**config.mk**
```make
export PLATFORM = ihp-sg13g2
export DESIGN_NAME = fifo_controller
export DESIGN_NICKNAME = d
export VERILOG_FILES = /design/src/rtl/fifo_controller.sv
export SDC_FILE = /design/constraint.sdc
export NUM_CORES = 1
export LEC_CHECK = 0
export CORE_UTILIZATION = 39
export DETAILED_ROUTE_END_ITERATION = 16
export DONT_BUFFER_PORTS = 1
export PLACE_DENSITY = 0.61
export SLEW_MARGIN = 0
export SYNTH_ARGS = -nofsm -noshare
export SYNTH_HDL_FRONTEND = slang
export SYNTH_SLANG_ARGS = --single-unit
export TNS_END_PERCENT = 50
```
**constraint.sdc**
```tcl
create_clock -name clock -period 2.7 [get_ports clock]
set_input_delay 0.135 -clock clock [delete_from_list [all_inputs] [get_ports clock]]
set_output_delay 0.135 -clock clock [all_outputs]
set_load 0.01 [all_outputs]
```
**src/rtl/fifo_controller.sv**
```systemverilog
// Pointer/occupancy controller for an external single-port-per-side FIFO memory.
// Tracks EMPTY/PARTIAL/FULL, drives memory enables and reports sticky error flags.
module fifo_controller #(
  parameter int DEPTH    = 8,
  parameter int AF_LEVEL = 6
) (
  input  logic                     clock,
  input  logic                     reset,
  input  logic                     push,
  input  logic                     pop,
  output logic                     wen,
  output logic                     ren,
  output logic [$clog2(DEPTH):0]   wrAddress,
  output logic [$clog2(DEPTH):0]   rdAddress,
  output logic                     dataValid,
  output logic [$clog2(DEPTH):0]   count,
  output logic                     empty,
  output logic                     full,
  output logic                     almost_full,
  output logic                     overflow,
  output logic                     underflow,
  output logic [1:0]               state_dbg
);

  localparam int AW = $clog2(DEPTH);
  localparam logic [AW:0] AF_CNT   = (AW+1)'(AF_LEVEL);
  localparam logic [AW:0] LAST_CNT = (AW+1)'(DEPTH - 1);

  localparam logic [1:0] ST_EMPTY   = 2'd0;
  localparam logic [1:0] ST_PARTIAL = 2'd1;
  localparam logic [1:0] ST_FULL    = 2'd2;

  logic [1:0] state;
  logic [1:0] state_next;
  logic       push_ok;
  logic       pop_ok;

  // Push on FULL is only accepted together with a pop: the read frees the slot
  // being written, and the memory returns the old word at that same edge.
  always_comb begin
    push_ok = push && ((state != ST_FULL) || pop);
    pop_ok  = pop && (state != ST_EMPTY);
  end

  assign wen         = push_ok;
  assign ren         = pop_ok;
  assign empty       = (state == ST_EMPTY);
  assign full        = (state == ST_FULL);
  assign almost_full = (count >= AF_CNT);
  assign state_dbg   = state;

  always_comb begin
    state_next = state;
    case (state)
      ST_EMPTY:   if (push_ok) state_next = ST_PARTIAL;
      ST_PARTIAL: begin
        if (push_ok && !pop_ok && count == LAST_CNT)
          state_next = ST_FULL;
        else if (pop_ok && !push_ok && count == (AW+1)'(1))
          state_next = ST_EMPTY;
      end
      ST_FULL:    if (pop_ok && !push_ok) state_next = ST_PARTIAL;
      default:    state_next = ST_EMPTY;
    endcase
  end

  always_ff @(posedge clock) begin
    if (reset) begin
      state     <= ST_EMPTY;
      wrAddress <= '0;
      rdAddress <= '0;
      count     <= '0;
      dataValid <= 1'b0;
      overflow  <= 1'b0;
      underflow <= 1'b0;
    end else begin
      state     <= state_next;
      dataValid <= pop_ok;
      if (push_ok) wrAddress <= wrAddress + 1'b1;
      if (pop_ok)  rdAddress <= rdAddress + 1'b1;
      case ({push_ok, pop_ok})
        2'b10:   count <= count + 1'b1;
        2'b01:   count <= count - 1'b1;
        default: count <= count;
      endcase
      if (push && full && !pop) overflow  <= 1'b1;
      if (pop && empty)         underflow <= 1'b1;
    end
  end

endmodule

```
Word-level counts from Yosys, hierarchy flattened
Cells that the tools add are included.
{"block": "word_totals", "reg_bits": 17, "in_bits": 4, "out_inout_bits": 22, "word_cells": 45}
{"block": "classes", "add_sub_neg": 4, "order_cmp": 1, "n_eq_ne": 10, "n_mux": 6, "reduce_logical": 17}
{"operator": "4-bit by 1-bit adder with 4-bit output, second input constant", "count": 3}
{"operator": "1-bit logical AND", "count": 9}
{"operator": "2-bit two-way mux", "count": 4}
{"operator": "4-bit case mux with 2 select lines", "count": 1}
{"operator": "2-bit case mux with 3 select lines", "count": 1}
{"operator": "2-bit by 1-bit equality test with 1-bit output, second input constant", "count": 2}
{"operator": "2-bit equality test, second input constant", "count": 2}
{"operator": "4-bit by 1-bit equality test with 1-bit output, second input constant", "count": 1}
{"operator": "4-bit by 3-bit equality test with 1-bit output, second input constant", "count": 1}
{"operator": "4-bit by 3-bit >= comparator with 1-bit output, second input constant", "count": 1}
{"operator": "2-bit by 1-bit inequality test with 1-bit output, second input constant", "count": 2}
{"operator": "2-bit nonzero test", "count": 2}
{"operator": "4-bit by 1-bit subtractor with 4-bit output, second input constant", "count": 1}
{"operator": "1-bit zero test", "count": 3}
{"operator": "3-bit inequality test, second input constant", "count": 1}
{"operator": "3-bit AND reduction", "count": 1}
{"operator": "2-bit zero test", "count": 1}
{"operator": "2-bit inequality test, second input constant", "count": 1}
{"operator": "1-bit logical OR", "count": 1}

Longest topological paths before layout
Gate-level depths: netlist (run 1).
{"block": "logic_depth", "depth_word": 9, "depth_mapped": 5, "ltp_nobuf": 4}

Least setup slack after synthesis (run 1)
No wires, ideal clock.
{"block": "synth_path", "path_kind": "flip-flop to flip-flop", "from": "reg state[1], in the netlist state_dbg[1]", "to": "reg count[2]", "setup_time_ns": 0.122, "arrival_time_ns": 0.822, "t_required_ns": 2.578, "setup_slack_ns": 1.756, "path_stages_with_launch": 5, "period_less_slack_ns": 0.944, "path_cell_list": "dfrbpq_1 nor2b_2 nor3_2 a21oi_1 mux2_1"}
{"block": "synth_between", "elab_chain_cells": 5, "elab_cells_between_ends": 9}
{"item": "start: declaration", "line_no": "33", "text": "logic [1:0] state;"}
{"item": "start signal: assignment", "line_no": "77", "text": "state <= state_next;"}
{"item": "2-bit inequality test", "line_no": "41", "text": "push_ok = push && ((state != ST_FULL) || pop);"}
{"item": "1-bit logical OR", "line_no": "41"}
{"item": "1-bit logical AND", "line_no": "41"}
{"item": "2-bit by 1-bit equality test with 1-bit output or 2-bit equality test (tied branches)", "line_no": "81", "text": "case ({push_ok, pop_ok})"}
{"item": "4-bit case mux with 2 select lines or 2-bit nonzero test (tied branches)"}
{"item": "end signal: assignment", "line_no": "82", "text": "2'b10: count <= count + 1'b1;"}
{"item": "end signal: assignment", "line_no": "83", "text": "2'b01: count <= count - 1'b1;"}
{"item": "end signal: assignment", "line_no": "84", "text": "default: count <= count;"}
{"item": "end: declaration", "line_no": "16", "text": "output logic [$clog2(DEPTH):0] count,"}
Several ways; a longest one is shown, not always the timed one.
A chain may end at the register's enable or synchronous reset.

Worst setup path in the final report (run 1)
{"block": "layout_path", "from": "reg state[1], in the netlist state_dbg[1]", "to": "reg count[1]"}
The elaborated chain is that of the path after synthesis.

==> PnR_summary.wiki, run 1 <==
{| class="wikitable"
! Metric !! Value
|-
| Critical Path End Type || flip-flop
|-
| Share of post-route cells with drive strength above 1 || under 10%
|-
| Path class of the lowest-slack min-delay path || in -> reg
|-
| Pin count of the biggest net entering global routing || 17
|-
| Horizontal extent of the die || just over 100 um
|-
| Number of storage elements in the synthesis netlist || 17
|-
| Post-synthesis sequential area ratio || between 40% and 50%
|-
| CP max FO || 8
|-
| Iter 0 DRT Violations || 39
|-
| Largest family of logic cells by synthesized area || simple AND/OR/NAND/NOR gates
|-
| Critical Path AT || 1220 ps
|-
| Compound-Gate Fraction of Synth Area || approximately 6.6%
|-
| Tapcells || 0
|-
| CTS sink count || 17
|-
| CTS Buffer Depth || 2
|-
| Wire length of the first global-routing pass || between 4 and 5 mm
|-
| Category of the worst setup path launch point || flip-flop
|-
| Number of global-route vias before repair || 680
|-
| Routed Antenna Nets || 0
|-
| Mapped Avg Cell Area || 16.54 um2
|-
| Number of cells in the design after placement || roughly 120
|-
| CTS tree || built
|-
| Max capacitance violation total || 0
|-
| HPWL Detailed || ~2.2 mm
|-
| Peak supply drop || ~0.0015 V
|-
| Initial core utilization || about two fifths
|-
| WL per Instance || 23.83 um
|-
| Post-Layout Cell Count || around 130
|-
| Via count || approximately 700
|-
| Later-pin clock latency in the skew report || 190 ps
|-
| Drt pass-1 iters || 4
|-
| Tcrit/Tclk final || 42.44%
|-
| Post-route DRC violation count || 0
|-
| CTS H-tree depth || 2
|-
| Power per Cell Area || approximately 270 nW/um2
|-
| Run status || complete, no violations
|-
| Worst-Margin Slew || 396.5 ps
|-
| Total inserted antenna cells || 0
|-
| Total CTS buffers || 5
|-
| Portion of netlist area occupied by mux cells || ~5.4%
|-
| Port Buf Inserts || 0
|-
| # rows || 17
|-
| Number of nets in the final layout || approximately 130
|-
| Basic-gate share of the synthesized area counting and, or, nand and nor cells || around a quarter
|-
| Placeable core region || between 4000 and 5000 um2
|-
| Slew Limit Fails || 0
|-
| Cell area after synthesis || between 1500 and 2000 um2
|-
| Global placement routability congestion || a little under 0.5
|-
| GR Util All Layers || 4.373%
|-
| Post-detailed-route via-to-cell ratio || approximately 5.5
|-
| Clock Skews || 2.042 ps
|-
| Distinct cell type count of the synthesized netlist || 29
|-
| Pins over their fanout limit || 0
|-
| Final number of hold-violating endpoints || 0
|-
| Detailed-route wire length || just over 3 mm
|-
| Total I/O pin count || 26
|-
| Tightest slew margin relative to the limit || a little over four fifths
|-
| Height of the chip || about 100 um
|-
| Maximum achievable frequency || just under 900 MHz
|-
| RSZ-0062 raised after global routing || false
|-
| Critical Path RT || around 2800 ps
|-
| Count of yosys warnings during synthesis || 1
|-
| Clock input transition at the sequential cells of the worst setup and hold paths || 50 ps
|-
| Root buffer selected by CTS || buf_2
|-
| Xor/xnor cell area share of the yosys netlist || 6.816%
|-
| Resize count post-CTS || 0
|-
| Area growth from synthesis to final layout || 11.71%
|-
| Final setup fails || 0
|-
| Leakage power summed over all cells || about 150 nW
|-
| Setup TNS after final layout || 0 ps
|-
| Die Area || a little over 10,000 um2
|-
| Leftover overflow at the end of global routing || 0
|-
| Critical path type || reg -> reg
|-
| Mapped Cells || between 100 and 150
|-
| Initial antenna violation count || 0
|-
| Minimum period implied by the final worst setup slack || about 1100 ps
|}
## layout make-up
class / count / area (um2)
clock buffer: 5 / 45.36
clock inverter: 3 / 16.33
fill: 269 / 2322
inverter: 7 / 38.10
multi-input combinational: 74 / 765.7
sequential: 17 / 832.8
tie: 17 / 123.4
timing repair buffer: 5 / 81.65
## cells by family after synthesis
group	after synthesis
muxes	5
and+or+nand+nor	50
xor gates and xnor gates	8
buffers and inverters	11
DFF	17
AOI/OAI and AO/OA	11
other	1
## stage by stage
| stage | power, mW | utilization [%] | hold WS [ps] | setup slack, ps | area, um2 |
|---|---|---|---|---|---|
| floorplan | 0.4178 | - | 253.4 | 1756 | 1820 |
| global placement | 0.4213 | 41.65 | 200.9 | 1573 | 1760 |
| detailed placement | 0.4230 | 41.65 | 206.1 | 1568 | 1760 |
| CTS | 0.5240 | 45.04 | 57.75 | 1536 | 1903 |
| global route | 0.5429 | 45.04 | 41.57 | 1407 | 1903 |
| finish | 0.5190 | 45.04 | 60.96 | 1554 | 1903 |
## per-layer routing
layer	routed length [um]	track usage (%)	up-vias	part of all wire (%)
Metal5	0	0	-	0
Metal4	19	0	0	0.62
Metal3	1320	6.429	11	43
Metal2	1710	11.81	310	56
Metal1	-	-	383	-
## sequential cells by signal (all words and copies together), names as in the netlist
register and count:
wrAddress 4, overflow 1, count 4, state_dbg 2, underflow 1, dataValid 1
rdAddress 4
## placed cells by master, fill, tap and decap left out, drive strengths merged
cell type | Yosys | layout
dfrbpq | 17 | 17
nor2 | 23 | 23
a21oi | 6 | 6
inv | 7 | 10
and3 | 1 | 1
buf | 4 | 5
or4 | 1 | 1
o21ai | 3 | 3
xor2 | 1 | 1
dlygate4sd3 | 0 | 5
or3 | 2 | 2
mux2 | 5 | 5
nor3 | 4 | 4
a221oi | 1 | 1
nor4 | 4 | 4
and2 | 1 | 1
xnor2 | 7 | 7
nand3 | 1 | 1
nand2b | 3 | 3
nor2b | 5 | 5
a22oi | 1 | 1
nand2 | 5 | 5
tiehi | 1 | 17
## report_power, final
part | internal (mW) | total, mW | switching (mW)
Sequential | 0.359 | 0.377 | 0.0181
Combinational | 0.0232 | 0.0462 | 0.0229
Clock | 0.0400 | 0.0961 | 0.0559
Total | 0.422 | 0.519 | 0.0969
## final timing paths
kind	from	end	slack, ps	depth (start not counted)
setup / recovery	state_dbg[1]$_SDFFE_PP0P_	count[1]$_SDFFE_PP0P_	1550	4
hold / removal	reset	count[1]$_SDFFE_PP0P_	60	2
setup reg to reg	state_dbg[1]$_SDFFE_PP0P_	count[1]$_SDFFE_PP0P_	1550	4
hold reg to reg	overflow$_SDFFE_PP0P_	overflow$_SDFFE_PP0P_	330	2
## Yosys cell counts
library cell	count	area share, %
dfrbpq_1	17	49
and3_1	1	0.75
xor2_1	1	0.85
a221oi_1	1	0.85
nor2b_2	1	0.75
or4_2	1	0.96
a21oi_1	5	2.7
nand3_1	1	0.53
nand2b_1	2	1.1
mux2_2	1	1.2
xnor2_1	7	6.0
nor2b_1	4	2.1
tiehi	1	0.43
nor4_1	4	2.6
a21oi_2	1	0.85
nor3_2	1	0.96
nor3_1	3	1.6
mux2_1	4	4.3
and2_1	1	0.53
inv_1	7	2.2
a22oi_1	1	0.64
buf_8	1	1.4
o21ai_1	3	1.6
nand2b_2	1	0.85
or3_1	2	1.5
buf_1	1	0.43
buf_4	2	1.7
nor2_1	23	9.8
nand2_1	5	2.1
## what timing repair did
item | 4_1_cts | 5_1_grt
endpoints found under the hold margin | 2 | 0
hold buffers | 5 | 0
setup buffers | 0 | 0
## critical path: stages (launching register included)
cell,delay (ps)
dfrbpq_1,290
o21ai_1,380
nor3_1,120
o21ai_1,110
and3_1,130
No activity file was read; power rests on OpenSTA's default activity.
==> inputs of run 2 (changes only) <==
- clock period: 2.7 -> 1.1 ns (I/O delays scaled with it)
==> run 2 against run 1 <==
The run now ends with max-fanout violations unresolved. Die area stayed put. Core utilization is 1.3 points higher. Total power grew to 2.5 times the previous value. Hold slack worse by 20 ps. Sequential share of layout area is 1.3 points lower. Critical path depth is 1 higher. Clock power grew to 2.6 times the previous value. Non-clock buffer count is 9 higher. Sequential cell count stayed put. Highest routed layer unchanged.
==> PnR_summary.wiki, run 2 (synthesis gave the netlist of run 1 again) <==
{| class="wikitable"
! Metric !! Value
|-
| Critical path type || reg -> reg (unchanged)
|-
| Pins over their fanout limit || 1 (was 0)
|-
| Tightest slew margin relative to the limit || 90.76% (was 84.19%)
|-
| Power per Cell Area || 665.0 nW/um2 (was 272.7 nW/um2)
|-
| Switching fraction of total power || 20.06% (was 18.66%)
|-
| Clock Skews || 6.848 ps (was 2.042 ps)
|-
| Minimum period implied by the final worst setup slack || 972.0 ps (was 1146 ps)
|-
| Run status || complete, but fails checks (was complete, no violations)
|-
| Final setup fails || 0 (unchanged)
|-
| Max capacitance violation total || 0 (unchanged)
|-
| GR Util All Layers || 4.333% (was 4.373%)
|-
| Post-route design area || 1960 um2 (was 1903 um2)
|-
| Clock input transition at the sequential cells of the worst setup and hold paths || 60 ps (was 50 ps)
|-
| Longest individual stage delay on the worst path || 260 ps (was 380 ps)
|-
| Maximum achievable frequency || 1029 MHz (was 872.7 MHz)
|-
| CTS tree || built (unchanged)
|-
| Total I/O pin count || 26 (unchanged)
|-
| Share of post-route cells with drive strength above 1 || 8.029% (was 8.594%)
|-
| Power share of the combinational group || 10.6% (was 8.9%)
|-
| CP max FO || 6 (was 8)
|-
| Clock network fraction of design power || 19.3% (was 18.5%)
|-
| Fill cell total of the finished layout || 261 (was 269)
|-
| Number of cells in the design after placement || 123 (was 115)
|-
| Worst-Margin Slew || 231.6 ps (was 396.5 ps)
|-
| Peak supply drop || 0.003557 V (was 0.001490 V)
|-
| Register share of total power || 70.1% (was 72.6%)
|-
| Via count || 720 (was 704)
|-
| Critical Path End Type || flip-flop (unchanged)
|-
| Height of the chip || 101.1 um (unchanged)
|-
| Number of nets in the final layout || 140 (was 131)
|-
| Pin count of the biggest net entering global routing || 14 (was 17)
|-
| Placeable core region || 4226 um2 (unchanged)
|-
| Later-pin clock latency in the skew report || 200 ps (was 190 ps)
|-
| FF/Latch Area || 832.8 um2 (unchanged)
|-
| CTS H-tree depth || 2 (unchanged)
|-
| Leakage power summed over all cells || 148.1 nW (was 148.6 nW)
|-
| Wire length of the first global-routing pass || 4.730 mm (was 4.744 mm)
|-
| Setup TNS after final layout || 0 ps (unchanged)
|-
| Slowest library cell on the worst path || dfrbpq_1 (was o21ai_1)
|-
| Leftover overflow at the end of global routing || 0 (unchanged)
|-
| Tapcells || 0 (unchanged)
|-
| Critical Path AT || 1050 ps (was 1220 ps)
|-
| Drt pass-1 iters || 4 (unchanged)
|-
| Total CTS buffers || 5 (unchanged)
|-
| Initial antenna violation count || 0 (unchanged)
|-
| Post-detailed-route via-to-cell ratio || 5.255 (was 5.500)
|-
| Number of global-route vias before repair || 758 (was 680)
|-
| Critical Path RT || 1180 ps (was 2770 ps)
|-
| Area growth from synthesis to final layout || 15.02% (was 11.71%)
|-
| Final core utilization || 46.37% (was 45.04%)
|-
| Violated checks || max-fanout violations
|-
| Post-route DRC violation count || 0 (unchanged)
|-
| Routed Antenna Nets || 0 (unchanged)
|-
| WL per Instance || 22.12 um (was 23.83 um)
|-
| Global placement routability congestion || 0.4851 (was 0.4942)
|-
| Resize count post-CTS || 0 (unchanged)
|-
| Switching power || 0.2614 mW (was 0.09687 mW)
|-
| Tcrit/Tclk final || 88.37% (was 42.44%)
|-
| Instance area at placement || 1818 um2 (was 1760 um2)
|-
| Internal Power || 1.042 mW (was 0.4220 mW)
|-
| Category of the worst setup path launch point || flip-flop (unchanged)
|-
| Iter 0 DRT Violations || 44 (was 39)
|-
| RSZ-0062 raised after global routing || false (unchanged)
|-
| Commonest non-fill, non-tap cell in the layout || nor2_1 (unchanged)
|-
| Initial core utilization || 40.32% (unchanged)
|-
| Commonest non-fill, non-tap cells in the layout || nor2_1 (23), dfrbpq_1 (17), tiehi (17), inv_1 (10), buf_1 (10) (was nor2_1 (23), dfrbpq_1 (17), tiehi (17), inv_1 (10), xnor2_1 (7))
|-
| Biggest regs || count: 4 flops, rdAddress: 4 flops, wrAddress: 4 flops (unchanged)
|-
| CTS Buffer Depth || 2 (unchanged)
|-
| Detailed-route wire length || 3.030 mm (was 3.050 mm)
|-
| # rows || 17 (unchanged)
|-
| Die Area || 10,220 um2 (unchanged)
|-
| Post-Layout Cell Count || 137 (was 128)
|-
| Root buffer selected by CTS || buf_2 (unchanged)
|-
| Horizontal extent of the die || 101.1 um (unchanged)
|-
| HPWL Detailed || 2.171 mm (was 2.200 mm)
|-
| Area used by multi-input combinational logic || 765.7 um2 (unchanged)
|-
| Final number of hold-violating endpoints || 0 (unchanged)
|-
| Path class of the lowest-slack min-delay path || in -> reg (unchanged)
|-
| Crit-path leading delay family || flip-flops (was compound AO/OA/AOI/OAI gates)
|-
| Critical Path, Cell by Cell || o21ai_1 -> buf_1 -> nor3_1 -> xnor2_1 -> nor2_1 (was o21ai_1 -> nor3_1 -> o21ai_1 -> and3_1)
|-
| Buf+Inv Stages, Crit Path || 1 (was 0)
|-
| Total inserted antenna cells || 0 (unchanged)
|-
| CTS sink count || 17 (unchanged)
|-
| Port Buf Inserts || 0 (unchanged)
|-
| Slew Limit Fails || 0 (unchanged)
|}
==> run 2: cell count changes in the layout (fill, tap and decap cells not counted), sizes merged <==
cell,previous run,this run
buf,5,15
dlygate4sd3,5,4
==> run 2: worst paths after layout <==
check / from / endpoint / slack (ps) / cells after the start
worst max register to register: state_dbg[0]$_SDFFE_PP0P_ / rdAddress[3]$_SDFFE_PP0P_ / 130 / 5
worst min-delay path: pop / state_dbg[0]$_SDFFE_PP0P_ / 40 / 2
worst min register to register: overflow$_SDFFE_PP0P_ / overflow$_SDFFE_PP0P_ / 330 / 2
worst max-delay path: state_dbg[0]$_SDFFE_PP0P_ / rdAddress[3]$_SDFFE_PP0P_ / 130 / 5
==> run 2: area by class of cell <==
class / instances / share of cell area (%)
clock buffer: 5 / 2.315
clock inverter: 3 / 0.8333
inverter: 7 / 1.944
multi-input combinational: 74 / 39.07
sequential: 17 / 42.50
tie: 17 / 6.296
timing repair buffer: 14 / 7.037
==> run 2: worst register-to-register path, stage delays in order (launching register included) <==
cell	delay (ps)
dfrbpq_1	260
o21ai_1	140
buf_1	160
nor3_1	150
xnor2_1	120
nor2_1	40
==> run 2: timing repair <==
action	in CTS	in global routing
hold buffers	2	2
setup buffers	0	0
hold endpoints to repair	13	6
==> run 2: power by group through the flow <==
stage / Combinational (mW) / Clock (mW) / Sequential [mW]
after global routing: 0.155 / 0.295 / 0.916
after CTS: 0.129 / 0.262 / 0.914
after floorplan: 0.0997 / 0 / 0.926
after detailed placement: 0.120 / 0 / 0.928
final: 0.138 / 0.251 / 0.914
after global placement: 0.118 / 0 / 0.928
==> run 2: through the flow <==
stage	total power [mW]	hold slack [ps]	worst slack [ps]
4_1_cts	1.304	0.9474	122.1
3_5_place_dp	1.048	122.5	150.5
5_1_grt	1.366	17.05	17.55
3_3_place_gp	1.045	124.9	168.6
2_1_floorplan	1.026	173.4	156.4
6_report	1.303	41.32	128.0
==> run 2: per-layer routing <==
layer / global-route usage (%) / vias to the layer above / wire length (um) / part of all wire, %
Metal1: - / 400 / - / -
Metal5: 0 / - / 0 / 0
Metal2: 10.63 / 312 / 1654 / 55
Metal4: 0 / 0 / 34 / 1.1
Metal3: 7.155 / 8 / 1341 / 44
==> inputs of run 3 (changes only) <==
--- a/config.mk
+++ b/config.mk
@@ -7,2 +7,3 @@
 export LEC_CHECK = 0
+export ABC_CLOCK_PERIOD_IN_PS = 1100
 export CORE_UTILIZATION = 39
==> constraint.sdc (replaced) <==
create_clock -name clock -period 1.1 [get_ports clock]
set_input_delay 0 -clock clock [delete_from_list [all_inputs] [get_ports clock]]
set_output_delay 0 -clock clock [all_outputs]
set_load 0.01 [all_outputs]
==> run 3 against run 2 <==
The run now ends clean. Critical path depth is the same. Count of clock-buffer cells in the layout unchanged. Combinational power is essentially flat. Wire length increased by 1.7%. Total power is 0.19% lower. Sequential power is essentially flat. Sequential cell count did not move. Maximum frequency grew 0.41%. Die area stayed put. Critical path type unchanged. Largest cell class unchanged.
==> PnR_summary.wiki, run 3 (synthesis gave the netlist of run 1 again) <==
{| class="wikitable"
! Metric !! Value
|-
| Run status || complete, no violations (was complete, but fails checks)
|-
| Placeable core region || 4226 um2 (unchanged)
|-
| Post-placement worst setup slack || 150.5 ps (unchanged)
|-
| Number of buffers added to fix hold violations after cts || 3 (was 2)
|-
| Maximum achievable frequency || 1033 MHz (was 1029 MHz)
|-
| Minimum period implied by the final worst setup slack || 968.1 ps (was 972.0 ps)
|-
| Number of nets in the final layout || 141 (was 140)
|-
| CP Depth || 5 (unchanged)
|-
| Leftover overflow at the end of global routing || 0 (unchanged)
|-
| CTS Buffer Depth || 2 (unchanged)
|-
| Final number of hold-violating endpoints || 0 (unchanged)
|-
| Post-route DRC violation count || 0 (unchanged)
|-
| Height of the chip || 101.1 um (unchanged)
|-
| Tightest slew margin relative to the limit || 90.80% (was 90.76%)
|-
| Root buffer selected by CTS || buf_2 (unchanged)
|-
| RSZ-0062 raised after global routing || false (unchanged)
|-
| HPWL Detailed || 2.171 mm (unchanged)
|-
| Switching fraction of total power || 19.85% (was 20.06%)
|-
| Switching power || 0.2582 mW (was 0.2614 mW)
|-
| Clock input transition at the sequential cells of the worst setup and hold paths || 60 ps (about the same)
|-
| Biggest regs || count: 4 flops, rdAddress: 4 flops, wrAddress: 4 flops (unchanged)
|-
| Initial antenna violation count || 0 (unchanged)
|-
| Worst-Margin Slew || 230.7 ps (was 231.6 ps)
|-
| Resize count post-CTS || 0 (unchanged)
|-
| Setup TNS after final layout || 0 ps (unchanged)
|-
| Worst hold path stage count || 4 (was 2)
|-
| Category of the worst setup path launch point || flip-flop (unchanged)
|-
| Global placement routability congestion || 0.4851 (unchanged)
|-
| Critical path type || reg -> reg (unchanged)
|-
| Critical Path AT || 1050 ps (about the same)
|-
| FF/Latch Area || 832.8 um2 (unchanged)
|-
| Final setup fails || 0 (unchanged)
|-
| Max capacitance violation total || 0 (unchanged)
|-
| Later-pin clock latency in the skew report || 200 ps (about the same)
|-
| R2R setup slack || 130 ps (about the same)
|-
| Power per Cell Area || 661.3 nW/um2 (was 665.0 nW/um2)
|-
| Register share of total power || 70.2% (was 70.1%)
|-
| GR Util All Layers || 4.403% (was 4.333%)
|-
| Clock network fraction of design power || 19.1% (was 19.3%)
|-
| Commonest non-fill, non-tap cells in the layout || nor2_1 (23), dfrbpq_1 (17), tiehi (17), buf_1 (11), inv_1 (10) (was nor2_1 (23), dfrbpq_1 (17), tiehi (17), inv_1 (10), buf_1 (10))
|-
| Crit path setup slack, layout || 131.9 ps (was 128.0 ps)
|-
| Slew Limit Fails || 0 (unchanged)
|-
| Crit-path leading delay family || flip-flops (unchanged)
|-
| Slowest library cell on the worst path || dfrbpq_1 (unchanged)
|-
| Leakage power summed over all cells || 147.4 nW (was 148.1 nW)
|-
| Path class of the lowest-slack min-delay path || in -> reg (unchanged)
|-
| Share of post-route cells with drive strength above 1 || 7.971% (was 8.029%)
|-
| Initial core utilization || 40.32% (unchanged)
|-
| Tapcells || 0 (unchanged)
|-
| Pins over their fanout limit || 0 (was 1)
|-
| Post-detailed-route via-to-cell ratio || 5.355 (was 5.255)
|-
| Peak supply drop || 0.003574 V (was 0.003557 V)
|-
| CTS sink count || 17 (unchanged)
|-
| CTS H-tree depth || 2 (unchanged)
|-
| Area used by multi-input combinational logic || 765.7 um2 (unchanged)
|-
| Setup Fix Bufs, Post-CTS || 0 (unchanged)
|-
| WL per Instance || 22.33 um (was 22.12 um)
|-
| Routed Antenna Nets || 0 (unchanged)
|-
| Fill cell total of the finished layout || 262 (was 261)
|-
| Wire length of the first global-routing pass || 4.809 mm (was 4.730 mm)
|-
| Iter 0 DRT Violations || 41 (was 44)
|-
| CTS tree || built (unchanged)
|-
| Total inserted antenna cells || 0 (unchanged)
|-
| Internal Power || 1.042 mW (about the same)
|-
| Area growth from synthesis to final layout || 15.44% (was 15.02%)
|-
| Longest individual stage delay on the worst path || 260 ps (about the same)
|-
| Total CTS buffers || 5 (unchanged)
|-
| Die Area || 10,220 um2 (unchanged)
|-
| Detailed-route wire length || 3.081 mm (was 3.030 mm)
|-
| Power share of the combinational group || 10.7% (was 10.6%)
|-
| Critical Path End Type || flip-flop (unchanged)
|-
| Critical Path, Cell by Cell || o21ai_1 -> buf_1 -> nor3_1 -> xnor2_1 -> nor2_1 (unchanged)
|-
| Tcrit/Tclk final || 88.01% (was 88.37%)
|-
| Critical Path RT || 1180 ps (about the same)
|-
| Commonest non-fill, non-tap cell in the layout || nor2_1 (unchanged)
|-
| CP max FO || 6 (unchanged)
|-
| Pin count of the biggest net entering global routing || 23 (was 14)
|-
| Buf+Inv Stages, Crit Path || 1 (unchanged)
|-
| # rows || 17 (unchanged)
|-
| Drt pass-1 iters || 3 (was 4)
|-
| Clock Skews || 6.665 ps (was 6.848 ps)
|-
| Number of global-route vias before repair || 773 (was 758)
|-
| Total I/O pin count || 26 (unchanged)
|-
| Horizontal extent of the die || 101.1 um (unchanged)
|-
| Via count || 739 (was 720)
|-
| Port Buf Inserts || 0 (unchanged)
|-
| R2R cell count || 5 (unchanged)
|}
==> run 3: cell types whose count changed in the layout (fill, tap and decap cells not counted) <==
| cell | before | now |
|---|---|---|
| buf_1 | 10 | 11 |
==> run 3: power groups by stage <==
stage / logic (mW) / registers [mW] / clock network [mW]
2_1_floorplan: 0.0997 / 0.926 / 0
3_3_place_gp: 0.118 / 0.928 / 0
3_5_place_dp: 0.120 / 0.928 / 0
4_1_cts: 0.135 / 0.914 / 0.262
5_1_grt: 0.157 / 0.916 / 0.295
6_report: 0.139 / 0.913 / 0.248
==> run 3: tightest hold or removal path, stage by stage <==
cell and delay (ps):
nand3_1 30, a21oi_1 50, xnor2_1 70, nor2_1 30
==> run 3: through the flow <==
stage	power [mW]	utilization, %	hold WS [ps]	cell area, um2	std cells
final	1.301	46.54	11.70	1967	138
after global routing	1.368	46.54	4.414	1967	138
after CTS	1.310	45.64	5.522	1929	134
after detailed placement	1.048	43.02	67.48	1818	123
after global placement	1.045	43.02	69.93	1818	123
after floorplan	1.026	-	117.4	1820	119
==> run 3: per-layer routing <==
layer / track usage [%] / share of wire [%] / vias up / routed length, um
Metal1: - / - / 402 / -
Metal5: 0 / 0 / - / 0
Metal4: 0 / 1.5 / 0 / 47
Metal2: 10.82 / 54 / 327 / 1668
Metal3: 7.259 / 44 / 10 / 1365
==> run 3: final cells by class <==
class                           instances  share of cell area (%)
Multi-Input combinational cell         74                   38.93
Sequential cell                        17                   42.34
Inverter                                7                   1.937
Clock inverter                          3                  0.8303
Timing Repair Buffer                   15                   7.380
Tie cell                               17                   6.273
Clock buffer                            5                   2.306
==> run 3: worst paths after layout <==
kind | from | to
max | state_dbg[0]$_SDFFE_PP0P_ | rdAddress[3]$_SDFFE_PP0P_
min | push | wrAddress[2]$_SDFFE_PP0P_
max reg2reg | state_dbg[0]$_SDFFE_PP0P_ | rdAddress[3]$_SDFFE_PP0P_
min reg2reg | overflow$_SDFFE_PP0P_ | overflow$_SDFFE_PP0P_
